The PDK used here is IHP SG13G2 with a modified .lib file: the timing, capacitance and power values were changed, while the .lef, .gds and wire RC files are unchanged. All results below are for the modified .lib, and differ from what the original PDK gives.

### config.mk
export PLATFORM = ihp-sg13g2
export DESIGN_NAME = proc_scoreboard
export DESIGN_NICKNAME = d
export VERILOG_FILES = /design/src/rtl/proc_scoreboard.sv
export SDC_FILE = /design/constraint.sdc
export NUM_CORES = 1
export LEC_CHECK = 0
export BUFFER_PORTS_ARGS = -buffer_cell sg13g2_buf_2
export CORE_MARGIN = 24
export CORE_UTILIZATION = 45
export DETAILED_ROUTE_END_ITERATION = 8
export LIB_FILES = /design/modified/sg13g2_stdcell_typ_1p20V_25C.lib
export SYNTH_ARGS = -nofsm -noshare
export SYNTH_HDL_FRONTEND = slang
export SYNTH_SLANG_ARGS = --single-unit
### constraint.sdc
create_clock -name clk -period 3.6 [get_ports clk]
set_clock_uncertainty 0.05 [all_clocks]
set_input_delay 0.18 -clock clk [delete_from_list [all_inputs] [get_ports clk]]
set_output_delay 0.18 -clock clk [all_outputs]
set_load 0.02 [all_outputs]
### src/rtl/proc_scoreboard.sv
// rtl/proc_scoreboard.sv - per-register RAW scoreboard with latency classes, hold and flush
module proc_scoreboard #(
  parameter int NREGS   = 32,
  parameter int NSTAGES = 3,
  parameter int LD_LAT  = 2,
  parameter int MUL_LAT = 2
) (
  input  logic                     clk,
  input  logic                     rst,
  input  logic                     issue_val_D,
  input  logic                     rs1_en_D,
  input  logic [$clog2(NREGS)-1:0] rs1_D,
  input  logic                     rs2_en_D,
  input  logic [$clog2(NREGS)-1:0] rs2_D,
  input  logic                     rd_wen_D,
  input  logic [$clog2(NREGS)-1:0] rd_D,
  input  logic [1:0]               lat_sel_D,
  input  logic                     squash_D,
  input  logic                     hold,
  input  logic                     flush,
  output logic                     stall_D,
  output logic [1:0]               op1_byp_sel_D,
  output logic [1:0]               op2_byp_sel_D,
  output logic                     issue_fire,
  output logic                     busy
);

  localparam int AW = $clog2(NREGS);
  localparam int SW = $clog2(NSTAGES + 1);

  // Entry 0 is never written, so x0 always reads as not pending.
  logic          pend  [NREGS];
  logic [SW-1:0] stage [NREGS];
  logic [SW-1:0] cnt   [NREGS];

  logic          rs1_blk;
  logic          rs2_blk;
  logic [SW-1:0] issue_cnt;

  // Source 1 hazard lookup: bypass from the producer's stage once its countdown hits zero
  always_comb begin
    op1_byp_sel_D = 2'd0;
    rs1_blk       = 1'b0;
    if (issue_val_D && rs1_en_D && (rs1_D != '0) && pend[rs1_D]) begin
      if (cnt[rs1_D] == '0)
        op1_byp_sel_D = 2'({1'b0, stage[rs1_D]} + 1);
      else
        rs1_blk = 1'b1;
    end
  end

  // Source 2 hazard lookup, same rule as source 1
  always_comb begin
    op2_byp_sel_D = 2'd0;
    rs2_blk       = 1'b0;
    if (issue_val_D && rs2_en_D && (rs2_D != '0) && pend[rs2_D]) begin
      if (cnt[rs2_D] == '0)
        op2_byp_sel_D = 2'({1'b0, stage[rs2_D]} + 1);
      else
        rs2_blk = 1'b1;
    end
  end

  // Stall ignores hold so the control unit sees the hazard even while frozen
  always_comb begin
    stall_D    = issue_val_D & ~squash_D & (rs1_blk | rs2_blk);
    issue_fire = issue_val_D & ~squash_D & ~stall_D & ~hold;
  end

  // Initial countdown for a new writer: cycles until bypassable, minus one
  always_comb begin
    issue_cnt = '0;
    case (lat_sel_D)
      2'd0:    issue_cnt = '0;
      2'd1:    issue_cnt = SW'(LD_LAT - 1);
      2'd2:    issue_cnt = SW'(MUL_LAT - 1);
      default: issue_cnt = SW'(NSTAGES - 1);
    endcase
  end

  // Any pending entry keeps the pipeline non-empty
  always_comb begin
    busy = 1'b0;
    for (int r = 1; r < NREGS; r++)
      busy = busy | pend[r];
  end

  // Entry update: flush clears, a new writer takes ownership, otherwise advance one stage
  always_ff @(posedge clk) begin
    if (rst) begin
      for (int r = 0; r < NREGS; r++) begin
        pend[r]  <= 1'b0;
        stage[r] <= '0;
        cnt[r]   <= '0;
      end
    end else begin
      for (int r = 1; r < NREGS; r++) begin
        if (flush) begin
          pend[r] <= 1'b0;
        end else if (issue_fire && rd_wen_D && (rd_D == AW'(r))) begin
          pend[r]  <= 1'b1;
          stage[r] <= '0;
          cnt[r]   <= issue_cnt;
        end else if (!hold && pend[r]) begin
          stage[r] <= stage[r] + 1'b1;
          cnt[r]   <= (cnt[r] == '0) ? '0 : cnt[r] - 1'b1;
          if (stage[r] == SW'(NSTAGES - 1))
            pend[r] <= 1'b0;
        end
      end
    end
  end

endmodule

### ihp-sg13g2_excerpts/config.mk
# Excerpt of ihp-sg13g2/config.mk
# A value set with ?= is a default, which the design's own settings replace.
export DONT_USE_CELLS += \
sg13g2_lgcp_1 \
sg13g2_sighold \
sg13g2_slgcp_1 \
sg13g2_dfrbp_2
export CORE_MARGIN ?= 17.5
export PLACE_DENSITY ?= 0.65
export MIN_ROUTING_LAYER    ?= Metal2
export MAX_ROUTING_LAYER    ?= Metal5
### ihp-sg13g2_excerpts/tech.lef
# Excerpt of ihp-sg13g2/lef/sg13g2_tech.lef
LAYER Metal1
  TYPE ROUTING ;
  DIRECTION HORIZONTAL ;
  PITCH 0.42 ;
  WIDTH 0.16 ;
END Metal1
LAYER Metal2
  TYPE ROUTING ;
  DIRECTION VERTICAL ;
  PITCH 0.48 ;
  WIDTH 0.20 ;
END Metal2
LAYER Metal3
  TYPE ROUTING ;
  DIRECTION HORIZONTAL ;
  PITCH 0.42 ;
  WIDTH 0.20 ;
END Metal3
LAYER Metal4
  TYPE ROUTING ;
  DIRECTION VERTICAL ;
  PITCH 0.48 ;
  WIDTH 0.20 ;
END Metal4
LAYER Metal5
  TYPE ROUTING ;
  DIRECTION HORIZONTAL ;
  PITCH 0.42 ;
  WIDTH 0.20 ;
END Metal5
# Excerpt of ihp-sg13g2/lef/sg13g2_stdcell.lef
SITE CoreSite
  CLASS CORE ;
  SIZE 0.48 BY 3.78 ;
END CoreSite
### ihp-sg13g2_excerpts/setRC.tcl
# Excerpt of ihp-sg13g2/setRC.tcl
# kohm/um and pF/um, for estimates until the routed wires are extracted.
set_layer_rc -layer Metal2 -resistance 2.53519E-03 -capacitance 1.69121E-04
set_layer_rc -layer Metal3 -resistance 1.54329E-03 -capacitance 1.82832E-04
set_layer_rc -layer Metal4 -resistance 6.31424E-04 -capacitance 1.66454E-04
set_layer_rc -layer Metal5 -resistance 6.84051E-04 -capacitance 8.57431E-05
set_wire_rc -signal -resistance 2.07259E-03 -capacitance 1.73072E-04
set_wire_rc -clock -resistance 2.48603E-03 -capacitance 1.44812E-04
### ihp-sg13g2_excerpts/modified/cells.lib
/* modified .lib (not the original values) */
/* Excerpt of the modified library that the flow read. It holds, for a selection of cell families,
   the type with the most total area after synthesis of run 1. It also covers part of the worst
   setup path after synthesis of run 1. Some of that path's arcs have their delay table, with only
   the index points near the path's slews and loads. Where several tables fit an arc's edges, the
   slowest sets its delay; tables that set no delay on this path are left out. The other tables are
   samples, cut to their first index points. Everything else is left out. */
/* /design/modified/sg13g2_stdcell_typ_1p20V_25C.lib (modified) */
library (sg13g2_stdcell_typ_1p20V_25C) {
  delay_model : table_lookup;
  capacitive_load_unit (1,pf);
  leakage_power_unit : "1pW";
  time_unit : "1ns";
  voltage_unit : "1V";
  nom_voltage : 1.2;
  power_lut_template (POWER_7x7ds1) {
    variable_1 : input_transition_time;
    variable_2 : total_output_net_capacitance;
  }
  lu_table_template (TIMING_DELAY_7x7ds1) {
    variable_1 : input_net_transition;
    variable_2 : total_output_net_capacitance;
  }
  power_lut_template (passive_POWER_7x1ds1) {
    variable_1 : input_transition_time;
  }
  cell (sg13g2_a21oi_1) {
    area : 9.072;
    cell_leakage_power : 115.622;
    pin (Y) {
      direction : "output";
      function : "!((A1*A2)+B1)";
      max_capacitance : 0.3;
    }
    pin (A1) {
      direction : "input";
      capacitance : 0.00427977;
    }
    pin (A2) {
      direction : "input";
      capacitance : 0.00433028;
    }
    pin (B1) {
      direction : "input";
      capacitance : 0.00408717;
    }
  }
  cell (sg13g2_a221oi_1) {
    area : 14.5152;
    pin (Y) {
      direction : "output";
      function : "!((A1*A2)+(B1*B2)+C1)";
      max_capacitance : 0.3;
      timing () {
        related_pin : "A2";
        timing_sense : negative_unate;
        timing_type : combinational;
        when : "(A1 * B1 * !B2 * !C1)";
        cell_rise (TIMING_DELAY_7x7ds1) {
          index_1 ("0.0186, 0.0966");
          index_2 ("0.001, 0.0234, 0.039");
          values ( \
            "0.150649, 0.404214, 0.578496", \
            "0.189088, 0.44425, 0.618795" \
          );
        }
      }
    }
    pin (A1) {
      direction : "input";
      capacitance : 0.0042125;
    }
    pin (A2) {
      direction : "input";
      capacitance : 0.00426351;
    }
    pin (B1) {
      direction : "input";
      capacitance : 0.00415283;
    }
    pin (B2) {
      direction : "input";
      capacitance : 0.00428924;
    }
    pin (C1) {
      direction : "input";
      capacitance : 0.00405538;
    }
  }
  cell (sg13g2_and2_1) {
    area : 9.072;
    cell_leakage_power : 170.636;
    pin (X) {
      direction : "output";
      function : "(A*B)";
      max_capacitance : 0.3;
      timing () {
        related_pin : "A";
        timing_sense : positive_unate;
        timing_type : combinational;
        cell_rise (TIMING_DELAY_7x7ds1) {
          index_1 ("0.0186, 0.0966, 0.174");
          index_2 ("0.001, 0.0234, 0.039");
          values ( \
            "0.0941424, 0.191816, 0.253875", \
            "0.139852, 0.238908, 0.300858", \
            "0.169848, 0.270077, 0.332348" \
          );
        }
      }
    }
    pin (A) {
      direction : "input";
      capacitance : 0.00287309;
    }
    pin (B) {
      direction : "input";
      capacitance : 0.00286582;
    }
  }
  cell (sg13g2_buf_1) {
    area : 7.2576;
    cell_leakage_power : 108.111;
    pin (X) {
      direction : "output";
      function : "A";
      max_capacitance : 0.3;
    }
    pin (A) {
      direction : "input";
      capacitance : 0.0026029;
    }
  }
  cell (sg13g2_buf_8) {
    area : 23.5872;
    pin (X) {
      direction : "output";
      function : "A";
      max_capacitance : 2.4;
      timing () {
        related_pin : "A";
        timing_sense : positive_unate;
        timing_type : combinational;
        cell_rise (TIMING_DELAY_7x7ds1) {
          index_1 ("0.0186, 0.0966");
          index_2 ("0.001, 0.1872, 0.312");
          values ( \
            "0.0676032, 0.15574, 0.208819", \
            "0.113351, 0.202911, 0.25581" \
          );
        }
      }
    }
    pin (A) {
      direction : "input";
      capacitance : 0.00985065;
    }
  }
  cell (sg13g2_dfrbpq_1) {
    area : 48.9888;
    cell_leakage_power : 474.78;
    pin (Q) {
      direction : "output";
      function : "IQ";
      max_capacitance : 0.3;
      timing () {
        related_pin : "CLK";
        timing_sense : non_unate;
        timing_type : rising_edge;
        cell_rise (TIMING_DELAY_7x7ds1) {
          index_1 ("0.0186, 0.0966");
          index_2 ("0.001, 0.0234");
          values ( \
            "0.187574, 0.265867", \
            "0.23266, 0.311642" \
          );
        }
      }
    }
    pin (CLK) {
      direction : "input";
      capacitance : 0.00368367;
      internal_power () {
        rise_power (passive_POWER_7x1ds1) {
          index_1 ("0.0186, 0.0966");
          values ( \
            "0.010384, 0.0100209" \
          );
        }
      }
    }
    pin (D) {
      direction : "input";
      capacitance : 0.00188809;
    }
    pin (RESET_B) {
      direction : "input";
      capacitance : 0.00676526;
    }
    ff (IQ,IQN) {
      clear : "RESET_B'";
      clocked_on : "CLK";
      next_state : "D";
    }
  }
  cell (sg13g2_inv_1) {
    area : 5.4432;
    cell_leakage_power : 78.124;
    pin (Y) {
      direction : "output";
      function : "!(A)";
      max_capacitance : 0.3;
      timing () {
        related_pin : "A";
        timing_sense : negative_unate;
        timing_type : combinational;
        cell_rise (TIMING_DELAY_7x7ds1) {
          index_1 ("0.0186, 0.0966");
          index_2 ("0.001, 0.0234, 0.039");
          values ( \
            "0.0306414, 0.126496, 0.190924", \
            "0.0593518, 0.189795, 0.25679" \
          );
        }
      }
    }
    pin (A) {
      direction : "input";
      capacitance : 0.0040431;
    }
  }
  cell (sg13g2_mux4_1) {
    area : 38.1024;
    cell_leakage_power : 497.523;
    pin (X) {
      direction : "output";
      function : "(A0*(!S0*!S1))+(A1*(S0*!S1))+(A2*(!S0*S1))+(A3*(S0*S1))";
      max_capacitance : 0.3;
      timing () {
        related_pin : "A0";
        timing_sense : positive_unate;
        timing_type : combinational;
        cell_rise (TIMING_DELAY_7x7ds1) {
          index_1 ("0.0186, 0.0966, 0.174");
          index_2 ("0.001, 0.0234");
          values ( \
            "0.163617, 0.258438", \
            "0.202831, 0.297813", \
            "0.235624, 0.331734" \
          );
        }
      }
      internal_power () {
        related_pin : "S1";
        rise_power (POWER_7x7ds1) {
          index_1 ("0.0186, 0.0966, 0.174");
          index_2 ("0.001, 0.0234");
          values ( \
            "0.00602354, 0.00626589", \
            "0.00626119, 0.00655474", \
            "0.00648147, 0.0067035" \
          );
        }
      }
    }
    pin (A0) {
      direction : "input";
      capacitance : 0.00370059;
    }
    pin (A1) {
      direction : "input";
      capacitance : 0.00367045;
    }
    pin (A2) {
      direction : "input";
      capacitance : 0.0036988;
    }
    pin (A3) {
      direction : "input";
      capacitance : 0.00378094;
    }
    pin (S0) {
      direction : "input";
      capacitance : 0.0109709;
    }
    pin (S1) {
      direction : "input";
      capacitance : 0.00667401;
    }
  }
  cell (sg13g2_nand2_1) {
    area : 7.2576;
    cell_leakage_power : 83.683;
    pin (Y) {
      direction : "output";
      function : "!(A*B)";
      max_capacitance : 0.3;
      timing () {
        related_pin : "A";
        timing_sense : negative_unate;
        timing_type : combinational;
        cell_fall (TIMING_DELAY_7x7ds1) {
          index_1 ("0.0186, 0.0966");
          index_2 ("0.001, 0.0234, 0.039");
          values ( \
            "0.0566807, 0.233387, 0.35322", \
            "0.0995107, 0.311326, 0.432733" \
          );
        }
      }
    }
    pin (A) {
      direction : "input";
      capacitance : 0.00323224;
    }
    pin (B) {
      direction : "input";
      capacitance : 0.00333549;
    }
  }
  cell (sg13g2_nor2_1) {
    area : 7.2576;
    cell_leakage_power : 91.2159;
    pin (Y) {
      direction : "output";
      function : "!(A+B)";
      max_capacitance : 0.3;
    }
    pin (A) {
      direction : "input";
      capacitance : 0.00316231;
    }
    pin (B) {
      direction : "input";
      capacitance : 0.00303582;
    }
  }
  cell (sg13g2_nor3_1) {
    area : 9.072;
    pin (Y) {
      direction : "output";
      function : "!(A+B+C)";
      max_capacitance : 0.3;
      timing () {
        related_pin : "B";
        timing_sense : negative_unate;
        timing_type : combinational;
        cell_rise (TIMING_DELAY_7x7ds1) {
          index_1 ("0.0186, 0.0966, 0.174");
          index_2 ("0.001, 0.0234, 0.039");
          values ( \
            "0.114839, 0.434966, 0.655156", \
            "0.155337, 0.481219, 0.702002", \
            "0.181001, 0.523464, 0.744377" \
          );
        }
      }
    }
    pin (A) {
      direction : "input";
      capacitance : 0.00313142;
    }
    pin (B) {
      direction : "input";
      capacitance : 0.00314315;
    }
    pin (C) {
      direction : "input";
      capacitance : 0.00301471;
    }
  }
  cell (sg13g2_o21ai_1) {
    area : 9.072;
    cell_leakage_power : 174.763;
    pin (Y) {
      direction : "output";
      function : "!((A1+A2)*B1)";
      max_capacitance : 0.3;
      timing () {
        related_pin : "A2";
        timing_sense : negative_unate;
        timing_type : combinational;
        cell_rise (TIMING_DELAY_7x7ds1) {
          index_1 ("0.0186, 0.0966, 0.174");
          index_2 ("0.001, 0.0234, 0.039");
          values ( \
            "0.0941589, 0.348346, 0.521215", \
            "0.141515, 0.405707, 0.579143", \
            "0.174753, 0.46174, 0.635881" \
          );
        }
      }
      internal_power () {
        related_pin : "B1";
        rise_power (POWER_7x7ds1) {
          index_1 ("0.0186, 0.0966, 0.174");
          index_2 ("0.001, 0.0234, 0.039");
          values ( \
            "0.00203685, 0.00265452, 0.00264535", \
            "0.00185239, 0.00237064, 0.00241751", \
            "0.00203072, 0.00219666, 0.00236066" \
          );
        }
      }
    }
    pin (A1) {
      direction : "input";
      capacitance : 0.00354013;
    }
    pin (A2) {
      direction : "input";
      capacitance : 0.00350763;
    }
    pin (B1) {
      direction : "input";
      capacitance : 0.00337011;
    }
  }
  cell (sg13g2_or2_1) {
    area : 9.072;
    cell_leakage_power : 153.959;
    pin (X) {
      direction : "output";
      function : "(A+B)";
      max_capacitance : 0.3;
    }
    pin (A) {
      direction : "input";
      capacitance : 0.00286375;
    }
    pin (B) {
      direction : "input";
      capacitance : 0.00266466;
    }
  }
  cell (sg13g2_or3_1) {
    area : 12.7008;
    pin (X) {
      direction : "output";
      function : "(A+B+C)";
      max_capacitance : 0.3;
      timing () {
        related_pin : "B";
        timing_sense : positive_unate;
        timing_type : combinational;
        cell_fall (TIMING_DELAY_7x7ds1) {
          index_1 ("0.0966, 0.174, 0.3294");
          index_2 ("0.001, 0.0234");
          values ( \
            "0.198465, 0.294039", \
            "0.225005, 0.322588", \
            "0.265615, 0.367424" \
          );
        }
      }
    }
    pin (A) {
      direction : "input";
      capacitance : 0.00300931;
    }
    pin (B) {
      direction : "input";
      capacitance : 0.00293205;
    }
    pin (C) {
      direction : "input";
      capacitance : 0.00278757;
    }
  }
  cell (sg13g2_tiehi) {
    area : 7.2576;
    cell_leakage_power : 83.6152;
    pin (L_HI) {
      direction : "output";
      function : "1";
    }
  }
  cell (sg13g2_xnor2_1) {
    area : 14.5152;
    cell_leakage_power : 340.842;
    pin (Y) {
      direction : "output";
      function : "!(A^B)";
      max_capacitance : 0.3;
      timing () {
        related_pin : "A";
        timing_sense : non_unate;
        timing_type : combinational;
        cell_rise (TIMING_DELAY_7x7ds1) {
          index_1 ("0.0186, 0.0966");
          index_2 ("0.001, 0.0234, 0.039");
          values ( \
            "0.0870338, 0.298264, 0.442155", \
            "0.1311, 0.349733, 0.494206" \
          );
        }
      }
    }
    pin (A) {
      direction : "input";
      capacitance : 0.00668993;
    }
    pin (B) {
      direction : "input";
      capacitance : 0.00605509;
    }
  }
}
Results with the modified .lib:
# == Yosys cells after proc, flatten, opt, wreduce, memory -nomap -nowiden ==
# Memory sizes are Yosys's and may differ from the RTL's.
# Index checks and enable logic that the tools add are counted.
# op_classes
n_mux,727
add_sub_neg,64
eq_ne,64
bitwise_logic,255
n_reduce_logical,107
# ops
op,count
1-bit two-way mux,567
2-bit two-way mux,159
1-bit OR,248
"5-bit equality test, second input constant",16
1-bit logical AND,69
2-bit logical NOT,34
"2-bit by 1-bit adder with 2-bit output, second input constant",33
"2-bit equality test, second input constant",32
"2-bit by 1-bit subtractor with 2-bit output, second input constant",31
"5-bit by 4-bit equality test with 1-bit output, second input constant",8
"5-bit by 3-bit equality test with 1-bit output, second input constant",4
"5-bit by 2-bit equality test with 1-bit output, second input constant",2
5-bit nonzero test,2
"5-bit by 1-bit equality test with 1-bit output, second input constant",1
1-bit bitwise AND,4
2-bit case mux with 2 select lines,1
1-bit inverter,3
"2-bit by 1-bit equality test with 1-bit output, second input constant",1
2-bit OR reduction,1
1-bit logical NOT,1
# word_totals
output_inout_bits,7
in_bits,26
wordCells,1220
ramBits,160
register_bits,0
mem_count,3
# memory_table
name,depth,width,rd,rd_clocked_by_memory_dff,wr,line_no,source
cnt,32,2,33,0,32,34,logic [SW-1:0] cnt [NREGS];
stage,32,2,33,0,32,33,logic [SW-1:0] stage [NREGS];
pend,32,1,33,0,32,32,logic pend [NREGS];

# == Logic depth before layout (Yosys ltp) ==
# Gate-level depths: netlist of run 1.
# logic_depth
word_depth,30
ltp_mapped,14
depth_no_buf,9

# == Worst setup path before layout of run 1 ==
# OpenSTA, ideal clock, no wires.
# synth_timing
kind,input to register
startpoint,input rs2_D[0]
endpoint,memory stage[22][0] in the netlist's numbering
t_arrival_ns,2.513
t_required_ns,3.381
path_stages,14
setup_slack_ns,0.869
setup_ns,0.169
path_buffers,6
cell_sequence,buf_8 -> buf_8 -> buf_4 -> nor3_1 -> nor3_1 -> a221oi_1 -> or3_1 -> buf_4 -> a221oi_1 -> buf_4 -> buf_4 -> nand2_1 -> o21ai_1 -> o21ai_1
# synth_rtl
element,line_no,source
"start, declared",14,"input logic [$clog2(NREGS)-1:0] rs2_D,"
"end, declared",33,

# == Use of the excerpt's cells after synthesis of run 1 ==
# synth_cells_by_type
cell,count,total_area_um2
dfrbpq_1,155,7593.3
mux4_1,55,2095.6
o21ai_1,129,1170.3
nand2_1,133,965.3
a21oi_1,83,753.0
nor2_1,91,660.4
buf_1,73,529.8
a221oi_1,24,348.4
inv_1,64,348.4
and2_1,29,263.1
nor3_1,21,190.5
or2_1,13,117.9
buf_8,3,70.8
or3_1,5,63.5
xnor2_1,3,43.5
tiehi,1,7.3
other types (21),468,5287.5
all cells,1350,20508.5

# == Slew, load and delay along the worst setup path after synthesis of run 1 ==
# OpenSTA, ideal clock, no wires.
# synth_launch
kind,input to register
input_arrival_ns,0.1800
# synth_path_arcs
cell,pins,edge_in_out,input_slew_ns,fanout,load_pF,cell_delay_ns
buf_8,A -> X,rise -> rise,0.0000,3,0.0312,0.0710
buf_8,A -> X,rise -> rise,0.0341,10,0.1022,0.1247
buf_4,A -> X,rise -> rise,0.0771,10,0.0824,0.2050
nor3_1,A -> Y,rise -> fall,0.1174,1,0.0032,0.1140
nor3_1,B -> Y,fall -> rise,0.0732,1,0.0044,0.1921
a221oi_1,B2 -> Y,rise -> fall,0.1698,1,0.0029,0.1383
or3_1,B -> X,fall -> fall,0.1357,1,0.0041,0.2252
buf_4,A -> X,fall -> fall,0.0491,7,0.0272,0.1154
a221oi_1,A2 -> Y,fall -> rise,0.0439,2,0.0075,0.2369
buf_4,A -> X,rise -> rise,0.2076,10,0.0581,0.2434
buf_4,A -> X,rise -> rise,0.0953,10,0.0466,0.1811
nand2_1,A -> Y,rise -> fall,0.0779,1,0.0033,0.1102
o21ai_1,A2 -> Y,fall -> rise,0.1046,2,0.0073,0.2196
o21ai_1,A1 -> Y,rise -> fall,0.1891,1,0.0019,0.1558
# synth_path_end
t_arrival_ns,2.5126
t_required_ns,3.3814
setup_slack_ns,0.8688

Results with the modified .lib:
==> impl_metrics.env, run 1 <==
export IMPL_slowest_stage="nand4_1"
export IMPL_nets=1668
export IMPL_crit_family="buffers and inverters"
export IMPL_hpwl_um=42400
export IMPL_fmax_mhz=288
export IMPL_cts_tree="done"
export IMPL_finalCritPeriodShare_pct=96.5
export IMPL_clockBufferDepth=3
export IMPL_io_pins=33
export IMPL_hold_class="in2reg"
export IMPL_taps=0
export IMPL_path_max_fanout=7
export IMPL_die_w_um=261
export IMPL_rr_endpoint="cnt[18][1]"
export IMPL_cts_resized=0
export IMPL_path_depth=11
export IMPL_synth_area_mm2=0.0205
export IMPL_fp_dieArea_mm2=0.0684
export IMPL_cts_buffers=49
export IMPL_synth_main_ff_cell="dfrbpq_1"
export IMPL_antenna_found_initial=0
export IMPL_status="finished with violations"
export IMPL_powerDensity_mw_per_mm2=207
export IMPL_antenna_cells=0
export IMPL_crit_path_cell_trace="mux2_1 -> a21oi_1 -> a221oi_1 -> nand4_1 -> o21ai_1 -> buf_2 -> a22oi_1 -> buf_1 -> buf_1 -> nor2_1 -> buf_2"
export IMPL_multi_input_area_mm2=0.0115
export IMPL_clk_latency_ns=0.50
export IMPL_setup_viol=0
export IMPL_ys_ff_latch=155
export IMPL_path_class="reg2out"
export IMPL_worst_slew_pin_slew_ns=0.777
export IMPL_drv_slew=0
export IMPL_grt_max_degree=17
export IMPL_critPathCaptureType="output port"
export IMPL_ys_seq_area_share_pct=37.0
export IMPL_rows=55
export IMPL_syn2layout_area_growth_pct=16.1
export IMPL_drt_pass1_iter_count=5
export IMPL_routed_via_count=11100
export IMPL_finalHoldViolCount=0
export IMPL_grt_pass1_vias=10800
export IMPL_routed_wl_um=53400
export IMPL_total_power_mw=4.92
export IMPL_num_fill_cells=2507
export IMPL_rrSetupSlack_ns=0.16
export IMPL_crit_buf_inv=4
export IMPL_grt_pass1_wl_um=79400
export IMPL_grt_total_usage_pct=10.2
export IMPL_finalInstanceArea_mm2=0.0238
export IMPL_cts_sinks=155
export IMPL_core_mm2=0.0443
export IMPL_ff2ff_path_depth=15
export IMPL_via_per_inst=6.76
export IMPL_die_height_um=261
export IMPL_avgSynthCellArea_um2=15.2
export IMPL_worstHoldEndpoint="pend[26]"
export IMPL_cp_required_ns=3.37
export IMPL_start_kind="register"
export IMPL_max_stage_delay_ns=0.36
export IMPL_register_area_mm2=0.00759
export IMPL_numPortBuffers=32
export IMPL_worstHoldPathCells=3
export IMPL_slew_headroom_pct=69.0
export IMPL_clk_pin_slew_ns=0.03
export IMPL_vdd_drop_max_uv=13900
export IMPL_placedCellCount=1582
export IMPL_yosysWarnings=1
export IMPL_maxCapViolCount=0
export IMPL_rsz0062_at_grt="yes"
export IMPL_drive_gt1_share_pct=8.69
export IMPL_drv_fanout=1
export IMPL_drtIter0Drc=891
export IMPL_ys_types=37
export IMPL_start_util_pct=46.3
export IMPL_critPathArrivalTime_ns=3.24
export IMPL_gp_congestion=0.501
export IMPL_fin_setup_tns_ns=0
export IMPL_placed_area_mm2=0.0222
export IMPL_hold_buffers=0
export IMPL_post_drt_wl_per_cell_um=32.5
export IMPL_r2r_start="pend[4]"
export IMPL_cts_root_buffer="buf_8"
export IMPL_ant_nets=0
export IMPL_failed_checks="fanout limit"
export IMPL_hold_start="rd_wen_D"
export IMPL_grt_overflow=0
export IMPL_layout_cells_non_filler=1645
export IMPL_finalCriticalPeriod_ns=3.47
export IMPL_htreeDepth=5
export IMPL_leakagePower_nw=1890
export IMPL_postSynthCellCount=1350
export IMPL_drt_drc_violations_left=0
## worst max path at each step
stage                   end     start
3_3_place_gp     cnt[19][1]  rs1_D[1]
6_report            stall_D   pend[4]
2_1_floorplan  stage[22][0]  rs2_D[0]
4_1_cts             stall_D   pend[4]
5_1_grt             stall_D   pend[4]
3_5_place_dp     cnt[19][1]  rs1_D[1]
## logic make-up after synthesis
| family | after synthesis | share of synthesized area [%] |
|---|---|---|
| and+or+nand+nor | 586 | 25.3 |
| AOI/OAI and AO/OA | 314 | 15.7 |
| buffers and inverters | 183 | 6.88 |
| DFF | 155 | 37.0 |
| muxes | 105 | 14.6 |
| xor gates and xnor gates | 6 | 0.425 |
| other | 1 | 0.0354 |
## placed cells by master, fill, tap and decap left out, types with 24 or more instances in the layout
cell and count:
a21o_1 29, a21oi_1 83, a221oi_1 24, a22oi_1 38, and2_1 29, buf_1 134, buf_2 62, buf_8 39
dfrbpq_1 155, inv_1 69, mux2_1 50, mux4_1 55, nand2_1 133, nand2b_1 56, nand3_1 98, nand4_1 29
nor2_1 91, nor2b_1 48, o21ai_1 129, tiehi 155
## per-layer routing
metal	routed length (µm)	global-route usage, %	part of all wire, %
Metal4	4440	0.755	8.3
Metal2	25400	24.8	47
Metal3	23500	16.1	44
Metal5	88	0	0.16
## final cells by class
cell class,count,area share [%]
Clock buffer,49,6.32
Clock inverter,5,0.114
Inverter,66,1.52
Multi-Input combinational cell,1011,48.3
Sequential cell,155,31.9
Tie cell,155,4.72
Timing Repair Buffer,204,7.16
## cell usage after synthesis, types with 2 or more instances
cell,n,share of area (%)
dfrbpq_1,155,37
nand2_1,133,4.7
o21ai_1,129,5.7
nand3_1,98,4.3
nor2_1,91,3.2
a21oi_1,83,3.7
buf_1,73,2.6
inv_1,64,1.7
nand2b_1,56,2.5
mux4_1,55,10
mux2_1,50,4.4
nor2b_1,48,2.1
a22oi_1,38,2.0
a21o_1,29,1.8
and2_1,29,1.3
nand4_1,29,1.5
buf_2,27,1.2
a221oi_1,24,1.7
nor3_1,21,0.93
nand3b_1,19,1.2
nor4_1,15,0.80
buf_4,14,0.99
or2_1,13,0.58
a21oi_2,11,0.78
and4_1,10,0.71
and3_1,7,0.43
nand2_2,7,0.37
or3_1,5,0.31
buf_8,3,0.35
xnor2_1,3,0.21
xor2_1,3,0.21
inv_2,2,0.071
nor2_2,2,0.11
## repair_timing
action / in CTS / in global routing
hold endpoints to repair: 0 / 0
setup buffers: 0 / 9
setup endpoints to repair: 0 / 46
## flip-flops by register name, indices dropped and copies added (netlist names)
register and count:
stage 62, cnt 62, pend 31
## power by group
part	internal (mW)	switching, mW
combinational	0.120	0.196
sequential	2.19	0.000763
clock	1.69	0.724
## worst reg2reg max path, delay by kind of cell (launching register included)
family,cells,stage delay [ns]
compound gates,7,1.41
buf+inv,6,0.94
flops,1,0.31
mux,1,0.19
simple gates,1,0.36
## metrics by stage
step           hold WS, ns  util (%)  setup WS (ns)
6_report             0.124      53.8          0.127
5_1_grt             0.0979      53.8        -0.0766
4_1_cts             0.0651      53.6         0.0268
3_5_place_dp         0.367      50.1         -0.174
3_3_place_gp         0.364      50.1        -0.0834
2_1_floorplan        0.344         -          0.869
Power figures use the tool's default switching activity.
==> inputs of run 2 (changes only) <==
--- a/config.mk
+++ b/config.mk
@@ -10,6 +10,7 @@
 export CORE_UTILIZATION = 45
 export DETAILED_ROUTE_END_ITERATION = 8
 export LIB_FILES = /design/modified/sg13g2_stdcell_typ_1p20V_25C.lib
+export PLACE_DENSITY = 0.71
 export SYNTH_ARGS = -nofsm -noshare
 export SYNTH_HDL_FRONTEND = slang
 export SYNTH_SLANG_ARGS = --single-unit
Results with the modified .lib:
==> impl_metrics.env, run 2 (synthesized netlist as in run 1, its figures left out) <==
export IMPL_gr_usage_metal3_pct=15.1
export IMPL_post_drt_wl_per_cell_um=32.0
export IMPL_powerDensity_mw_per_mm2=207
export IMPL_via_per_inst=6.87
export IMPL_drive_gt1_share_pct=8.03
export IMPL_fin_setup_tns_ns=0
export IMPL_routed_wl_um=52200
export IMPL_drt_drc_violations_left=0
export IMPL_routed_via_count=11200
export IMPL_fp_dieArea_mm2=0.0684
export IMPL_rows=55
export IMPL_crit_path_cell_trace="nor2b_1 -> a21oi_1 -> a221oi_1 -> nand4_1 -> o21ai_1 -> buf_2 -> a22oi_1 -> buf_2 -> buf_1 -> nor2_1 -> buf_2"
export IMPL_cp_required_ns=3.37
export IMPL_slew_headroom_pct=66.2
export IMPL_max_stage_delay_ns=0.34
export IMPL_placedCellCount=1577
export IMPL_r2r_start="cnt[21][1]"
export IMPL_cp_startpoint="pend[9]"
export IMPL_core_mm2=0.0443
export IMPL_grt_total_usage_pct=9.94
export IMPL_fin_ws_ns=0.198
export IMPL_clk_latency_ns=0.50
export IMPL_htreeDepth=5
export IMPL_die_height_um=261
export IMPL_layout_cells_non_filler=1631
export IMPL_slowest_stage="nand4_1"
export IMPL_status="finished with violations"
export IMPL_metal4_usage_pct=0.893
export IMPL_worst_slew_pin_slew_ns=0.847
export IMPL_drtIter0Drc=1089
export IMPL_numPortBuffers=32
export IMPL_antenna_found_initial=0
export IMPL_utilization_pct=53.4
export IMPL_hold_class="in2reg"
export IMPL_finalInstanceArea_mm2=0.0236
export IMPL_start_kind="register"
export IMPL_drv_slew=0
export IMPL_total_power_mw=4.90
export IMPL_grt_metal2_usage_pct=24.8
export IMPL_finalCritPeriodShare_pct=94.5
export IMPL_num_fill_cells=2482
export IMPL_busiest_layer="Metal2"
export IMPL_mostFrequentLayoutCells="dfrbpq_1 (155), tiehi (155), nand2_1 (133)"
export IMPL_wl_metal2_um=25100
export IMPL_hold_start="rd_wen_D"
export IMPL_dpl_worst_slack_ns=0.0636
export IMPL_critPathCaptureType="output port"
export IMPL_cts_resized=0
export IMPL_fmax_mhz=294
export IMPL_cts_root_buffer="buf_8"
export IMPL_drt_pass1_iter_count=5
export IMPL_setup_viol=0
export IMPL_failed_checks="fanout limit"
export IMPL_die_w_um=261
export IMPL_leakagePower_nw=1920
export IMPL_taps=0
export IMPL_worst_hold_slack_ns=0.0886
export IMPL_hold_buffers=0
export IMPL_path_common_cell="buf_2"
export IMPL_drv_fanout=1
export IMPL_io_pins=33
export IMPL_grt_pass1_wl_um=77900
export IMPL_antenna_cells=0
export IMPL_clk_pin_slew_ns=0.04
export IMPL_grt_max_degree=17
export IMPL_path_max_fanout=8
export IMPL_grt_pass1_vias=10700
export IMPL_grt_overflow=0
export IMPL_cts_sinks=155
export IMPL_cts_tree="done"
export IMPL_finalHoldViolCount=0
export IMPL_maxCapViolCount=0
export IMPL_dr_wl_metal4_um=4730
export IMPL_finalCriticalPeriod_ns=3.40
export IMPL_hpwl_um=41300
export IMPL_wl_metal3_um=22300
export IMPL_clockBufferDepth=3
export IMPL_top_regs="cnt (62), stage (62), pend (31)"
export IMPL_placed_area_mm2=0.0221
export IMPL_critPathArrivalTime_ns=3.17
export IMPL_gp_congestion=0.522
export IMPL_ant_nets=0
export IMPL_nets=1654
export IMPL_vdd_drop_max_uv=6400
export IMPL_rsz0062_at_grt="no"
export IMPL_start_util_pct=46.3
export IMPL_postCtsSetupRepairBufs=0
export IMPL_path_class="reg2out"
export IMPL_syn2layout_area_growth_pct=15.3
export IMPL_cts_buffers=49
-- run 2: cell count changes in the layout (fill, tap and decap cells not counted) --
cell,previous run,this run
buf_4,2,1
buf_2,62,54
buf_8,39,36
buf_1,134,132
-- run 2: worst paths after layout --
path,to,slack [ns],cells after the start
setup / recovery,stall_D,0.20,11
setup reg to reg,cnt[4][1],0.22,11
hold / removal,pend[26],0.09,3
hold reg to reg,cnt[13][1],0.40,2
-- run 2: power by group --
part           total [mW]  switching, mW  internal, mW
Sequential           2.19       0.000824          2.19
Combinational       0.307          0.193         0.114
Clock                2.40          0.713          1.69
Total                4.90          0.907          3.99
-- run 2: cell type report --
| cell class | count | area [µm²] | share of cell area, % |
|---|---|---|---|
| Clock inverter | 5 | 27.2 | 0.115 |
| Inverter | 66 | 363 | 1.53 |
| Tie cell | 155 | 1120 | 4.76 |
| Sequential cell | 155 | 7590 | 32.1 |
| Multi-Input combinational cell | 1011 | 11500 | 48.6 |
| Clock buffer | 49 | 1500 | 6.36 |
| Timing Repair Buffer | 190 | 1530 | 6.48 |
-- run 2: metal layers --
layer	share of wire, %	up-vias
Metal1	-	5395
Metal2	48	5206
Metal3	43	597
Metal4	9.1	4
Metal5	0.063	-
-- run 2: critical path, delay by kind of cell (launching register included) --
| kind | cells | cell delay [ns] |
|---|---|---|
| compound gates | 4 | 0.72 |
| buf+inv | 4 | 0.83 |
| flops | 1 | 0.32 |
| simple gates | 3 | 0.78 |
